[config.mk]
export PLATFORM = asap7
export DESIGN_NAME = stream_mux_rr
export DESIGN_NICKNAME = d
export VERILOG_FILES = /design/src/rtl/stream_mux_rr_pkg.sv /design/src/rtl/stream_mux_rr_arbiter.sv /design/src/rtl/stream_mux_rr.sv
export SDC_FILE = /design/constraint.sdc
export NUM_CORES = 1
export LEC_CHECK = 0
export BUFFER_PORTS_ARGS = -buffer_cell BUFx2_ASAP7_75t_R
export CORE_MARGIN = 1
export CORE_UTILIZATION = 50
export CORNER = BC
export CTS_BUF_LIST = BUFx8_ASAP7_75t_R BUFx16f_ASAP7_75t_R
export DETAILED_ROUTE_END_ITERATION = 7
export PLACE_DENSITY = 0.92
export SYNTH_ARGS = -nofsm -noshare
export SYNTH_HDL_FRONTEND = slang
export SYNTH_SLANG_ARGS = --single-unit
[constraint.sdc]
# times in ps, capacitances in fF
create_clock -name clk -period 270 [get_ports clk]
set_input_delay 40.5 -clock clk [delete_from_list [all_inputs] [get_ports clk]]
set_output_delay 40.5 -clock clk [all_outputs]
set_load 0.5 [all_outputs]
[src/rtl/stream_mux_rr_pkg.sv]
// Shared types and helpers for the round-robin / explicit-select stream mux.
package stream_mux_pkg;

  // Arbitration state: free to pick a channel, or locked to one until its last beat
  typedef enum logic {
    ST_IDLE,
    ST_LOCKED
  } state_e;

  // Index width for n items, never narrower than one bit
  function automatic int idx_w(input int n);
    return (n <= 2) ? 1 : $clog2(n);
  endfunction

endpackage

[src/rtl/stream_mux_rr_arbiter.sv]
// Combinational round-robin picker: first requester at or after ptr, wrapping at N_CH.
module rr_arbiter
  import stream_mux_pkg::*;
#(
  parameter  int N_CH  = 4,
  localparam int SEL_W = idx_w(N_CH)
) (
  input  logic [N_CH-1:0]  req,
  input  logic [SEL_W-1:0] ptr,
  output logic [SEL_W-1:0] gnt_idx,
  output logic             any_gnt
);

  int   idx;
  logic found;

  // Walk ptr, ptr+1, ... (mod N_CH) and take the first active request
  always_comb begin
    gnt_idx = '0;
    any_gnt = |req;
    found   = 1'b0;
    idx     = 0;
    for (int i = 0; i < N_CH; i++) begin
      idx = int'(ptr) + i;
      if (idx >= N_CH) begin
        idx = idx - N_CH;
      end
      for (int k = 0; k < N_CH; k++) begin
        if (!found && (k == idx) && req[k]) begin
          found   = 1'b1;
          gnt_idx = SEL_W'(k);
        end
      end
    end
  end

endmodule

[src/rtl/stream_mux_rr.sv]
// N_CH:1 packet-aware stream mux with explicit-select or round-robin arbitration
// and a single registered output stage.
module stream_mux_rr
  import stream_mux_pkg::*;
#(
  parameter  int N_CH  = 4,
  parameter  int W     = 8,
  localparam int SEL_W = idx_w(N_CH)
) (
  input  logic              clk,
  input  logic              rst,
  input  logic              mode,
  input  logic [SEL_W-1:0]  sel,
  input  logic [N_CH-1:0]   in_valid,
  input  logic [N_CH-1:0]   in_last,
  input  logic [N_CH*W-1:0] in_data,
  output logic [N_CH-1:0]   in_ready,
  output logic              out_valid,
  output logic              out_last,
  output logic [W-1:0]      out_data,
  output logic [SEL_W-1:0]  out_ch,
  input  logic              out_ready
);

  state_e             state_q, state_d;
  logic [SEL_W-1:0]   grant_q, grant_d;
  logic [SEL_W-1:0]   rr_ptr_q, rr_ptr_d;
  logic               out_valid_q, out_valid_d;
  logic               out_last_q, out_last_d;
  logic [W-1:0]       out_data_q, out_data_d;
  logic [SEL_W-1:0]   out_ch_q, out_ch_d;

  logic [SEL_W-1:0]   arb_idx;
  logic               arb_any;
  logic [SEL_W-1:0]   cur_grant;
  logic               grant_ok;
  logic               sel_valid;
  logic               slot_free;
  logic               xfer;
  logic               beat_last;
  logic [W-1:0]       beat_data;

  rr_arbiter #(
    .N_CH (N_CH)
  ) u_arb (
    .req     (in_valid),
    .ptr     (rr_ptr_q),
    .gnt_idx (arb_idx),
    .any_gnt (arb_any)
  );

  assign slot_free = !out_valid_q || out_ready;

  // Pick the candidate channel: locked owner, round-robin winner, or sel (out-of-range sel never matches)
  always_comb begin
    cur_grant = grant_q;
    grant_ok  = 1'b1;
    sel_valid = 1'b0;
    for (int k = 0; k < N_CH; k++) begin
      if (SEL_W'(k) == sel) begin
        sel_valid = in_valid[k];
      end
    end
    if (state_q == ST_IDLE) begin
      if (mode) begin
        cur_grant = arb_idx;
        grant_ok  = arb_any;
      end else begin
        cur_grant = sel;
        grant_ok  = sel_valid;
      end
    end
  end

  // Decode in_ready to the single granted channel and steer its beat toward the output register
  always_comb begin
    in_ready  = '0;
    beat_last = 1'b0;
    beat_data = '0;
    for (int k = 0; k < N_CH; k++) begin
      if (SEL_W'(k) == cur_grant) begin
        in_ready[k] = slot_free && grant_ok && !rst;
        beat_last   = in_last[k];
        beat_data   = in_data[k*W +: W];
      end
    end
  end

  assign xfer = |(in_valid & in_ready);

  // Packet lock FSM, grant capture and round-robin pointer advance on last beats
  always_comb begin
    state_d  = state_q;
    grant_d  = grant_q;
    rr_ptr_d = rr_ptr_q;
    if (xfer) begin
      if (beat_last) begin
        state_d  = ST_IDLE;
        rr_ptr_d = (cur_grant == SEL_W'(N_CH - 1)) ? '0 : cur_grant + SEL_W'(1);
      end else begin
        state_d = ST_LOCKED;
        grant_d = cur_grant;
      end
    end
  end

  // Output stage: load on transfer, drop valid once consumed, otherwise hold
  always_comb begin
    out_valid_d = out_valid_q;
    out_last_d  = out_last_q;
    out_data_d  = out_data_q;
    out_ch_d    = out_ch_q;
    if (xfer) begin
      out_valid_d = 1'b1;
      out_last_d  = beat_last;
      out_data_d  = beat_data;
      out_ch_d    = cur_grant;
    end else if (out_ready) begin
      out_valid_d = 1'b0;
    end
  end

  // State and output registers with synchronous reset
  always_ff @(posedge clk) begin
    if (rst) begin
      state_q     <= ST_IDLE;
      grant_q     <= '0;
      rr_ptr_q    <= '0;
      out_valid_q <= 1'b0;
      out_last_q  <= 1'b0;
      out_data_q  <= '0;
      out_ch_q    <= '0;
    end else begin
      state_q     <= state_d;
      grant_q     <= grant_d;
      rr_ptr_q    <= rr_ptr_d;
      out_valid_q <= out_valid_d;
      out_last_q  <= out_last_d;
      out_data_q  <= out_data_d;
      out_ch_q    <= out_ch_d;
    end
  end

  assign out_valid = out_valid_q;
  assign out_last  = out_last_q;
  assign out_data  = out_data_q;
  assign out_ch    = out_ch_q;

endmodule

==> reports/qor.txt, run 1 <==
core region area: 43.4 um^2
CP arrival: 232 ps
# rows: 24
hold_buf cts: 0
die height: 8.76 um
htree depth: 1
max incr delay on CP: 49 ps
Slew Viols, Final: 0
CTS Buffer Depth: 2
ant diodes: 0
routability cong.: 0.496
Most used DFF post-synth: DFFHQNx1
max-cap violations: 0
FF+latch count, synth: 17
Max transition margin: 79.4%
Total GRT Usage: 8.98%
CTS Buf Count: 3
clock sink count: 17
Max VDD drop: 2.91 mV
number of DRC markers in iteration 0: 93
CP Capture Type: output pin
most used cell, CP: AND3x1
status: finished with violations
Mapped Area: 22.8 um^2
DR vias: 2169
Starting Density: 52.6%
top post-synthesis cells by area: DFFHQNx1, AO21x1, OA211x2
vias per cell: 6.69
RSZ-0062 raised after global routing: true
Syn Inst Count: 207
register-to-register setup slack: 4 ps
via count of the first global-routing pass: 1989
Routed Antenna Nets: 0
area share of the largest cell type after synthesis: 21.7%
DR WL/cell: 1.73 um
Overall Power: 0.471 mW
Crit path max-delay family: simple AND/OR/NAND/NOR gates
gr ovfl total: 0
worst slew pin tran: 65.9 ps
Placement Setup Slack: 7.07 ps
Layout Nets: 323
first-pass GRT wire length: 900 um
WL M4: 72 um
final hold viol count: 0
Worst Setup Slack, final: -2.61 ps
M3 routed WL: 252 um
I/O pins: 62
largest net degree at the start of global routing: 17
library cells used by synthesis: 30
crit path cell chain: AND3x1 -> OR5x1 -> NAND3x1 -> OAI21x1 -> BUFx6f -> AND2x4 -> AND3x1 -> BUFx3
Buffers on Ports: 61
Pwr Density: 15800 nW/um^2
Syn Nets: 253
DRT M2 WL: 193 um
FFs w/ async S/R, synth: 0%
area leader, netlist: DFFHQNx1
required time worst endpoint: 230 ps
Max Fclk: 3670 MHz
Detail Placement HPWL: 440 um
failing checks: negative setup slack
setup TNS: -6.76 ps
fraction of layout cells with a size suffix above 1: 52.5%
min cycle time layout: 273 ps
Cells after DPL: 313
DR pass1 iterations: 4
Clock Latency Late Sink: 33 ps
critical path peak fanout: 5
post-route insts no fill: 324
DRT Wirelength: 559 um
Hold Path Class: in -> reg
DIE AREA: 76.7 um^2
CP startpoint kind: flip-flop
Slowest cell on crit path: DFFHQNx2
final setup fails: 3
CTS tree: built
fin crit share: 101%
Worst-path clk slew: 10 ps
Die Wd: 8.76 um
P&R area growth vs syn: 31.0%
CP Class: reg -> out
CP Buf/Inv Count: 2
CTS root buf: BUFx8
number of remaining DRC errors: 0
synth warn: 1
post-synthesis sequential area ratio: 21.7%
skew final: 1.10 ps
Mean Syn Cell Area: 0.110 um^2
Lkg Pwr: 20.2 nW
## cell usage after synthesis, types with 2 or more instances
cell type,number
OR3x2,3
OR3x4,6
BUFx3,3
AOI21x1,3
OA21x2,13
OR2x2,2
NAND2x1,9
AOI221x1,4
AND3x1,17
AO21x1,37
AND2x2,13
OAI21x1,5
BUFx6f,3
NOR2x1,7
DFFHQNx1,17
BUFx2,9
INVx1,24
OR3x1,4
OA211x2,17
## kinds of logic (layout without fill, tap and decap cells)
family | Yosys count | in the layout | share of synthesized area [%]
simple gates | 67 | 67 | 28.1
compound gates | 83 | 84 | 39.0
xor+xnor | 1 | 1 | 0.703
flops | 17 | 17 | 21.7
buf+inv | 39 | 107 | 10.5
## timing repair
item                       CTS  global route
setup buffers                5             1
setup endpoints to repair    4            13
gates cloned                 0             1
gates resized for setup      7             4
hold endpoints to repair     0             0
pin swaps                    5             5
## report_power, final
part | leakage (nW) | internal, mW | switching [mW]
logic | 16.9 | 0.143 | 0.112
registers | 2.82 | 0.122 | 0.0118
clock network | 0.473 | 0.0512 | 0.0311
## final cells by class
| type | count | area [um^2] |
|---|---|---|
| Sequential cell | 17 | 4.97 |
| Multi-Input combinational cell | 152 | 15.7 |
| Timing Repair Buffer | 79 | 6.18 |
| Clock buffer | 3 | 0.525 |
| Clock inverter | 1 | 0.0437 |
| Inverter | 24 | 1.05 |
| Tap cell | 48 | 1.40 |
| Fill cell | 236 | 13.5 |
## layer usage
layer	up-vias	part of all wire [%]	GRT usage, %
M7	-	0	0
M6	0	0	0
M5	0	7.2	4.94
M4	36	13	2.90
M3	169	45	16.3
M2	1091	35	20.0
M1	873	-	-
## metrics by stage
step	util [%]	instance area (um^2)	hold WS (ps)
after detailed placement	65.4	28.4	44.5
final	68.9	29.9	18.1
after floorplan	-	22.8	35.8
after CTS	68.2	29.6	17.5
after global placement	65.4	28.4	43.7
after global routing	68.9	29.9	18.5
## registers in the layout, indices dropped and copies added (netlist names)
signal	cells
grant_q	2
out_last	1
rr_ptr_q	2
state_q	1
out_ch	2
out_data	8
out_valid	1
## layout by cell type (no fill, tap or decap), types with 2 or more instances in the layout
cell type | netlist | final
OR3x1 | 4 | 4
NOR2x1 | 7 | 7
INVx1 | 24 | 25
AND3x1 | 17 | 17
BUFx8 | 0 | 3
OR2x2 | 2 | 2
OR3x2 | 3 | 3
AO21x1 | 37 | 36
BUFx3 | 3 | 19
NAND2x1 | 9 | 8
OA211x2 | 17 | 17
AND2x2 | 13 | 12
AOI21x1 | 3 | 3
NAND2x2 | 1 | 2
DFFHQNx1 | 17 | 16
BUFx2 | 9 | 58
OR3x4 | 6 | 6
OA21x2 | 13 | 13
BUFx6f | 3 | 2
AOI221x1 | 4 | 4
OAI21x1 | 5 | 6
## path summary, 6_finish.rpt
check	from	depth (start not counted)	endpoint
min	rst	2	state_q
max reg2reg	rr_ptr_q[1]	9	rr_ptr_q[1]
min reg2reg	out_ch[1]	1	out_ch[1]
max	rr_ptr_q[1]	8	in_ready[0]
Note: power is estimated with default switching activity, not from simulation.
==> run 2: changes to the inputs <==
--- a/config.mk
+++ b/config.mk
@@ -7,11 +7,11 @@
 export LEC_CHECK = 0
 export BUFFER_PORTS_ARGS = -buffer_cell BUFx2_ASAP7_75t_R
 export CORE_MARGIN = 1
-export CORE_UTILIZATION = 50
+export CORE_UTILIZATION = 47
 export CORNER = BC
 export CTS_BUF_LIST = BUFx8_ASAP7_75t_R BUFx16f_ASAP7_75t_R
 export DETAILED_ROUTE_END_ITERATION = 7
-export PLACE_DENSITY = 0.92
+export PLACE_DENSITY = 0.91
 export SYNTH_ARGS = -nofsm -noshare
 export SYNTH_HDL_FRONTEND = slang
 export SYNTH_SLANG_ARGS = --single-unit
==> constraint.sdc (replaced) <==
# times in ps, capacitances in fF
create_clock -name clk -period 230 [get_ports clk]
set_input_delay 34.5 -clock clk [delete_from_list [all_inputs] [get_ports clk]]
set_output_delay 34.5 -clock clk [all_outputs]
set_load 0.5 [all_outputs]
==> reports/qor.txt, run 2 (synthesized netlist as in run 1, its figures left out) <==
status: finished with violations
failing checks: negative setup slack
die height: 8.97 um (+2.4%)
DR pass1 iterations: 4 (unchanged)
Hold Path Class: in -> reg
DRT Wirelength: 622 um (+11%)
DR WL/cell: 1.71 um (-0.68%)
Final Core Density: 74.2% (+5.3 points)
Cells after DPL: 340 (+8.6%)
via count of the first global-routing pass: 2340 (+18%)
hold_buf cts: 0 (unchanged)
max reg flops: 8 (unchanged)
I/O pins: 62 (unchanged)
CTS tree: built
Worst Setup Slack, final: -48.1 ps (-45.5 ps)
final hold viol count: 0 (unchanged)
Sw Share: 32.5% (-0.50 points)
M3 routed WL: 295 um (+17%)
Lkg Pwr: 25.1 nW (+24%)
Max Fclk: 3600 MHz
Layout Nets: 360 (+11%)
CP Class: reg -> out
ant diodes: 0 (unchanged)
largest net degree at the start of global routing: 15 (-2)
commonest non-fill, non-tap cell in the layout: BUFx2
skew final: 1.23 ps (+0.136 ps)
Total GRT Usage: 9.78% (+0.80 points)
setup TNS: -716 ps (-709 ps)
Placed Area: 31.1 um^2 (+9.6%)
Detail Placement HPWL: 470 um (+6.7%)
NetSw: 0.207 mW (+33%)
Die Wd: 8.97 um (+2.4%)
max-cap violations: 0 (unchanged)
Starting Density: 48.9% (-3.7 points)
vias per cell: 6.63 (-0.91%)
worst slew pin tran: 65.1 ps (-0.788 ps)
number of remaining DRC errors: 0 (unchanged)
CP startpoint kind: flip-flop
Max transition margin: 79.7% (+0.25 points)
Logic pwr share: 60.2% (+6.0 points)
Pwr Density: 18400 nW/um^2 (+17%)
WL M4: 83 um (+15%)
fraction of layout cells with a size suffix above 1: 58.8% (+6.2 points)
DR vias: 2408 (+11%)
routability cong.: 0.498 (+0.34%)
number of DRC markers in iteration 0: 36 (-61%)
min cycle time layout: 278 ps
design area: 34.6 um^2 (+16%)
htree depth: 1 (unchanged)
Placement Setup Slack: -31.6 ps (-38.7 ps)
# rows: 25 (+4.2%)
Routed Antenna Nets: 0 (unchanged)
Clock Latency Late Sink: 33 ps (about the same)
core region area: 46.7 um^2 (+7.5%)
P&R area growth vs syn: 51.7%
Max VDD drop: 3.63 mV (+25%)
gr ovfl total: 0 (unchanged)
Reg power frac: 24.3% (-4.1 points)
CTS root buf: BUFx8
Clock power frac: 15.5% (-2.0 points)
CTS Buf Count: 3 (unchanged)
Worst-path clk slew: 11 ps (about the same)
post-route insts no fill: 363 (+12%)
CTS Buffer Depth: 2 (unchanged)
first-pass GRT wire length: 1000 um (+11%)
Slew Viols, Final: 0 (unchanged)
commonest cells after routing, fill and taps aside: BUFx2, BUFx3, AO21x1, INVx1
Buffers on Ports: 61 (unchanged)
CP Capture Type: output pin
CP arrival: 244 ps (+11 ps)
fin crit share: 121%
clock sink count: 17 (unchanged)
DIE AREA: 80.4 um^2 (+4.9%)
final setup fails: 21 (+18)
DRT M2 WL: 204 um (+5.7%)
required time worst endpoint: 196 ps (-34 ps)
RSZ-0062 raised after global routing: true
critical path peak fanout: 5 (unchanged)
internal power: 0.431 mW (+36%)
## run 2: cell types whose count changed in the layout (fill, tap and decap cells not counted), sizes merged
| cell | change |
|---|---|
| BUF | +37 |
## run 2: critical path, stage by stage, from the launching register on
cell	delay (ps)
DFFHQNx2	51
AND3x1	17
OR5x1	39
NAND3x1	18
OAI21x1	12
BUFx6f	17
NAND2x2	9
BUFx6f	15
AND3x1	18
BUFx3	12
## run 2: cell type report
type | instances | area (um^2)
Tap cell | 50 | 1.46
Multi-Input combinational cell | 152 | 16.3
Inverter | 24 | 1.05
Timing Repair Buffer | 116 | 10.2
Clock buffer | 3 | 0.525
Clock inverter | 1 | 0.0437
Fill cell | 217 | 12.0
Sequential cell | 17 | 4.99
## run 2: stage by stage
step                hold WS (ps)  power [mW]
global placement            42.5       0.472
global route                12.7       0.655
floorplan                   29.8       0.393
finish                      12.5       0.638
CTS                         12.7       0.625
detailed placement          41.9       0.476
## run 2: per-layer routing
layer	vias to the layer above	part of all wire (%)	track usage, %
M1	947	-	-
M2	1206	33	20.6
M3	219	47	20.2
M4	36	13	2.41
M5	0	6.4	4.23
M6	0	0	0
M7	-	0	0
## run 2: what timing repair did
item / CTS / global route
gates cloned: 2 / 0
endpoints found under the hold margin: 0 / 0
pin swaps: 19 / 11
setup buffers: 14 / 5
gates resized for setup: 25 / 2
setup endpoints to repair: 20 / 21
## run 2: path summary, 6_finish.rpt
| kind | depth (start not counted) | slack [ps] | start | to |
|---|---|---|---|---|
| worst max-delay path | 9 | -48 | rr_ptr_q[1] | in_ready[3] |
| worst min-delay path | 2 | 12 | rst | state_q |
| worst max register to register | 10 | -38 | rr_ptr_q[1] | out_data[2] |
| worst min register to register | 1 | 43 | out_ch[1] | out_ch[1] |
## run 2: power by group through the flow
stage / registers (mW) / clock network [mW] / logic (mW)
global route: 0.156 / 0.102 / 0.397
detailed placement: 0.159 / 0 / 0.317
floorplan: 0.156 / 0 / 0.237
finish: 0.155 / 0.0989 / 0.384
global placement: 0.158 / 0 / 0.314
CTS: 0.155 / 0.0978 / 0.372
==> run 3: changes to the inputs <==
--- a/config.mk
+++ b/config.mk
@@ -11,6 +11,7 @@
 export CORNER = BC
 export CTS_BUF_LIST = BUFx8_ASAP7_75t_R BUFx16f_ASAP7_75t_R
 export DETAILED_ROUTE_END_ITERATION = 7
+export GPL_TIMING_DRIVEN = 0
 export PLACE_DENSITY = 0.91
 export SYNTH_ARGS = -nofsm -noshare
 export SYNTH_HDL_FRONTEND = slang
==> constraint.sdc (replaced) <==
# times in ps, capacitances in fF
create_clock -name clk -period 240 [get_ports clk]
set_input_delay 36 -clock clk [delete_from_list [all_inputs] [get_ports clk]]
set_output_delay 36 -clock clk [all_outputs]
set_load 0.5 [all_outputs]
==> reports/qor.txt, run 3 (synthesized netlist as in run 1, its figures left out) <==
# rows: 25 (unchanged)
worst slew pin tran: 47.5 ps (-17.6 ps)
max incr delay on CP: 49 ps (about the same)
Placement Setup Slack: -31.0 ps (+0.622 ps)
min cycle time layout: 280 ps
CP Buf/Inv Count: 3 (unchanged)
Fill cells: 257 (+18%)
Logic pwr share: 58.1% (-2.1 points)
Crit path max-delay family: simple AND/OR/NAND/NOR gates
CTS tree: built
failing checks: negative setup slack
routability cong.: 0.489 (-1.7%)
commonest non-fill, non-tap cell in the layout: BUFx2
status: finished with violations
max-cap violations: 0 (unchanged)
DR pass1 iterations: 2 (-2)
setup TNS: -450 ps (+266 ps)
Slowest cell on crit path: DFFHQNx2
Max transition margin: 85.1% (+5.5 points)
Final Core Density: 68.5% (-5.7 points)
RSZ-0062 raised after global routing: true
required time worst endpoint: 204 ps (+8 ps)
P&R area growth vs syn: 40.1%
CTS Buffer Depth: 2 (unchanged)
register-to-register setup slack: -25 ps (+13 ps)
post-route insts no fill: 340 (-6.3%)
first-pass GRT wire length: 917 um (-8.3%)
Max VDD drop: 3.34 mV (-8.0%)
CP arrival: 244 ps (about the same)
die height: 8.97 um (unchanged)
Die Wd: 8.97 um (unchanged)
crit path cell chain: AND3x1 -> OR5x1 -> NAND3x1 -> OAI21x1 -> BUFx6f -> NAND2x2 -> BUFx6f -> AND3x1 -> BUFx3
number of remaining DRC errors: 0 (unchanged)
Reg2Reg Depth: 10 (unchanged)
CP Capture Type: output pin
Hold Path Class: in -> reg
Worst-path clk slew: 10 ps (about the same)
Clock Latency Late Sink: 33 ps (about the same)
Layout Nets: 337 (-6.4%)
Buffers on Ports: 60 (-1.6%)
r2r endpoint: grant_q[1]
vias per cell: 6.53 (-1.6%)
critical path peak fanout: 5 (unchanged)
Routed Antenna Nets: 0 (unchanged)
CTS Buf Count: 3 (unchanged)
Slew Viols, Final: 0 (unchanged)
Reg power frac: 25.7% (+1.4 points)
DR WL/cell: 1.65 um (-3.7%)
Starting Density: 48.9% (unchanged)
I/O pins: 62 (unchanged)
hold worst-path end: state_q
internal power: 0.388 mW (-9.8%)
via count of the first global-routing pass: 2086 (-11%)
Pwr Density: 17900 nW/um^2 (-2.9%)
Overall Power: 0.572 mW (-10%)
Sw Share: 32.1% (-0.39 points)
Cells after DPL: 317 (-6.8%)
DIE AREA: 80.4 um^2 (unchanged)
largest net degree at the start of global routing: 11 (-4)
DR vias: 2220 (-7.8%)
core region area: 46.7 um^2 (unchanged)
fraction of layout cells with a size suffix above 1: 55.2% (-3.6 points)
DRT Wirelength: 561 um (-9.8%)
CP startpoint kind: flip-flop
ant diodes: 0 (unchanged)
cell depth of the worst hold path: 2 (unchanged)
Clock power frac: 16.2% (+0.7 points)
final hold viol count: 0 (unchanged)
hold_buf cts: 0 (unchanged)
Lkg Pwr: 22.4 nW (-11%)
number of DRC markers in iteration 0: 43 (+19%)
CTS root buf: BUFx8
commonest cells after routing, fill and taps aside: BUFx2, AO21x1, INVx1, BUFx3
htree depth: 1 (unchanged)
fin crit share: 117%
launch point of the worst hold path: rst
Total GRT Usage: 9.03% (-0.76 points)
final setup fails: 20 (-4.8%)
clock sink count: 17 (unchanged)
max reg flops: 8 (unchanged)
worst reg2reg path startpoint: rr_ptr_q[1]
Worst Setup Slack, final: -39.9 ps (+8.25 ps)
skew final: 1.11 ps (-0.126 ps)
Max Fclk: 3570 MHz
gr ovfl total: 0 (unchanged)
CP Class: reg -> out
Detail Placement HPWL: 432 um (-8.1%)
NetSw: 0.184 mW (-11%)
run 3: how the worst max path moves through the flow:
stage	start	to	slack [ps]	depth (start not counted)
after floorplan	rr_ptr_q[0]	out_data[0]	-10	10
after global placement	in_valid[1]	in_ready[1]	-30	10
after detailed placement	in_valid[1]	in_ready[1]	-31	10
after CTS	rr_ptr_q[1]	in_ready[1]	-39	9
after global routing	rr_ptr_q[1]	in_ready[1]	-45	9
final	rr_ptr_q[1]	in_ready[1]	-40	9
run 3: final cells by class:
cell class	count	area (um^2)	area share [%]
Multi-Input combinational cell	151	15.9	49.8
Timing Repair Buffer	80	6.44	20.2
Sequential cell	17	4.99	15.6
Buffer	14	1.55	4.84
Tap cell	50	1.46	4.56
Inverter	24	1.05	3.28
Clock buffer	3	0.525	1.64
Clock inverter	1	0.0437	0.137
run 3: metrics by stage:
stage | hold slack, ps | cell area [um^2]
floorplan | 31.3 | 23.1
global placement | 42.4 | 28.9
global route | 13.7 | 32.0
CTS | 12.9 | 31.7
finish | 13.5 | 32.0
detailed placement | 44.3 | 28.9
run 3: timing repair:
item | 4_1_cts | 5_1_grt
pin swaps | 32 | 5
gates resized for setup | 22 | 1
hold endpoints to repair | 0 | 0
cloned | 2 | 0
setup endpoints to repair | 19 | 21
setup buffers | 16 | 3
run 3: power by group through the flow:
stage	logic, mW	registers, mW	clock network, mW
after floorplan	0.224	0.150	0
after global placement	0.275	0.151	0
after detailed placement	0.277	0.151	0
after CTS	0.322	0.147	0.0928
after global routing	0.345	0.148	0.0967
final	0.332	0.147	0.0925
run 3: metal layers:
layer  track usage [%]  share of wire, %  wire [um]  vias up
M1                   -                 -          -      899
M2                19.4                35        196     1131
M3                17.6                46        260      150
M4                2.78                11         63       40
M5                4.23               7.1         40        0
M6                   0                 0          0        0
M7                   0                 0          0        -
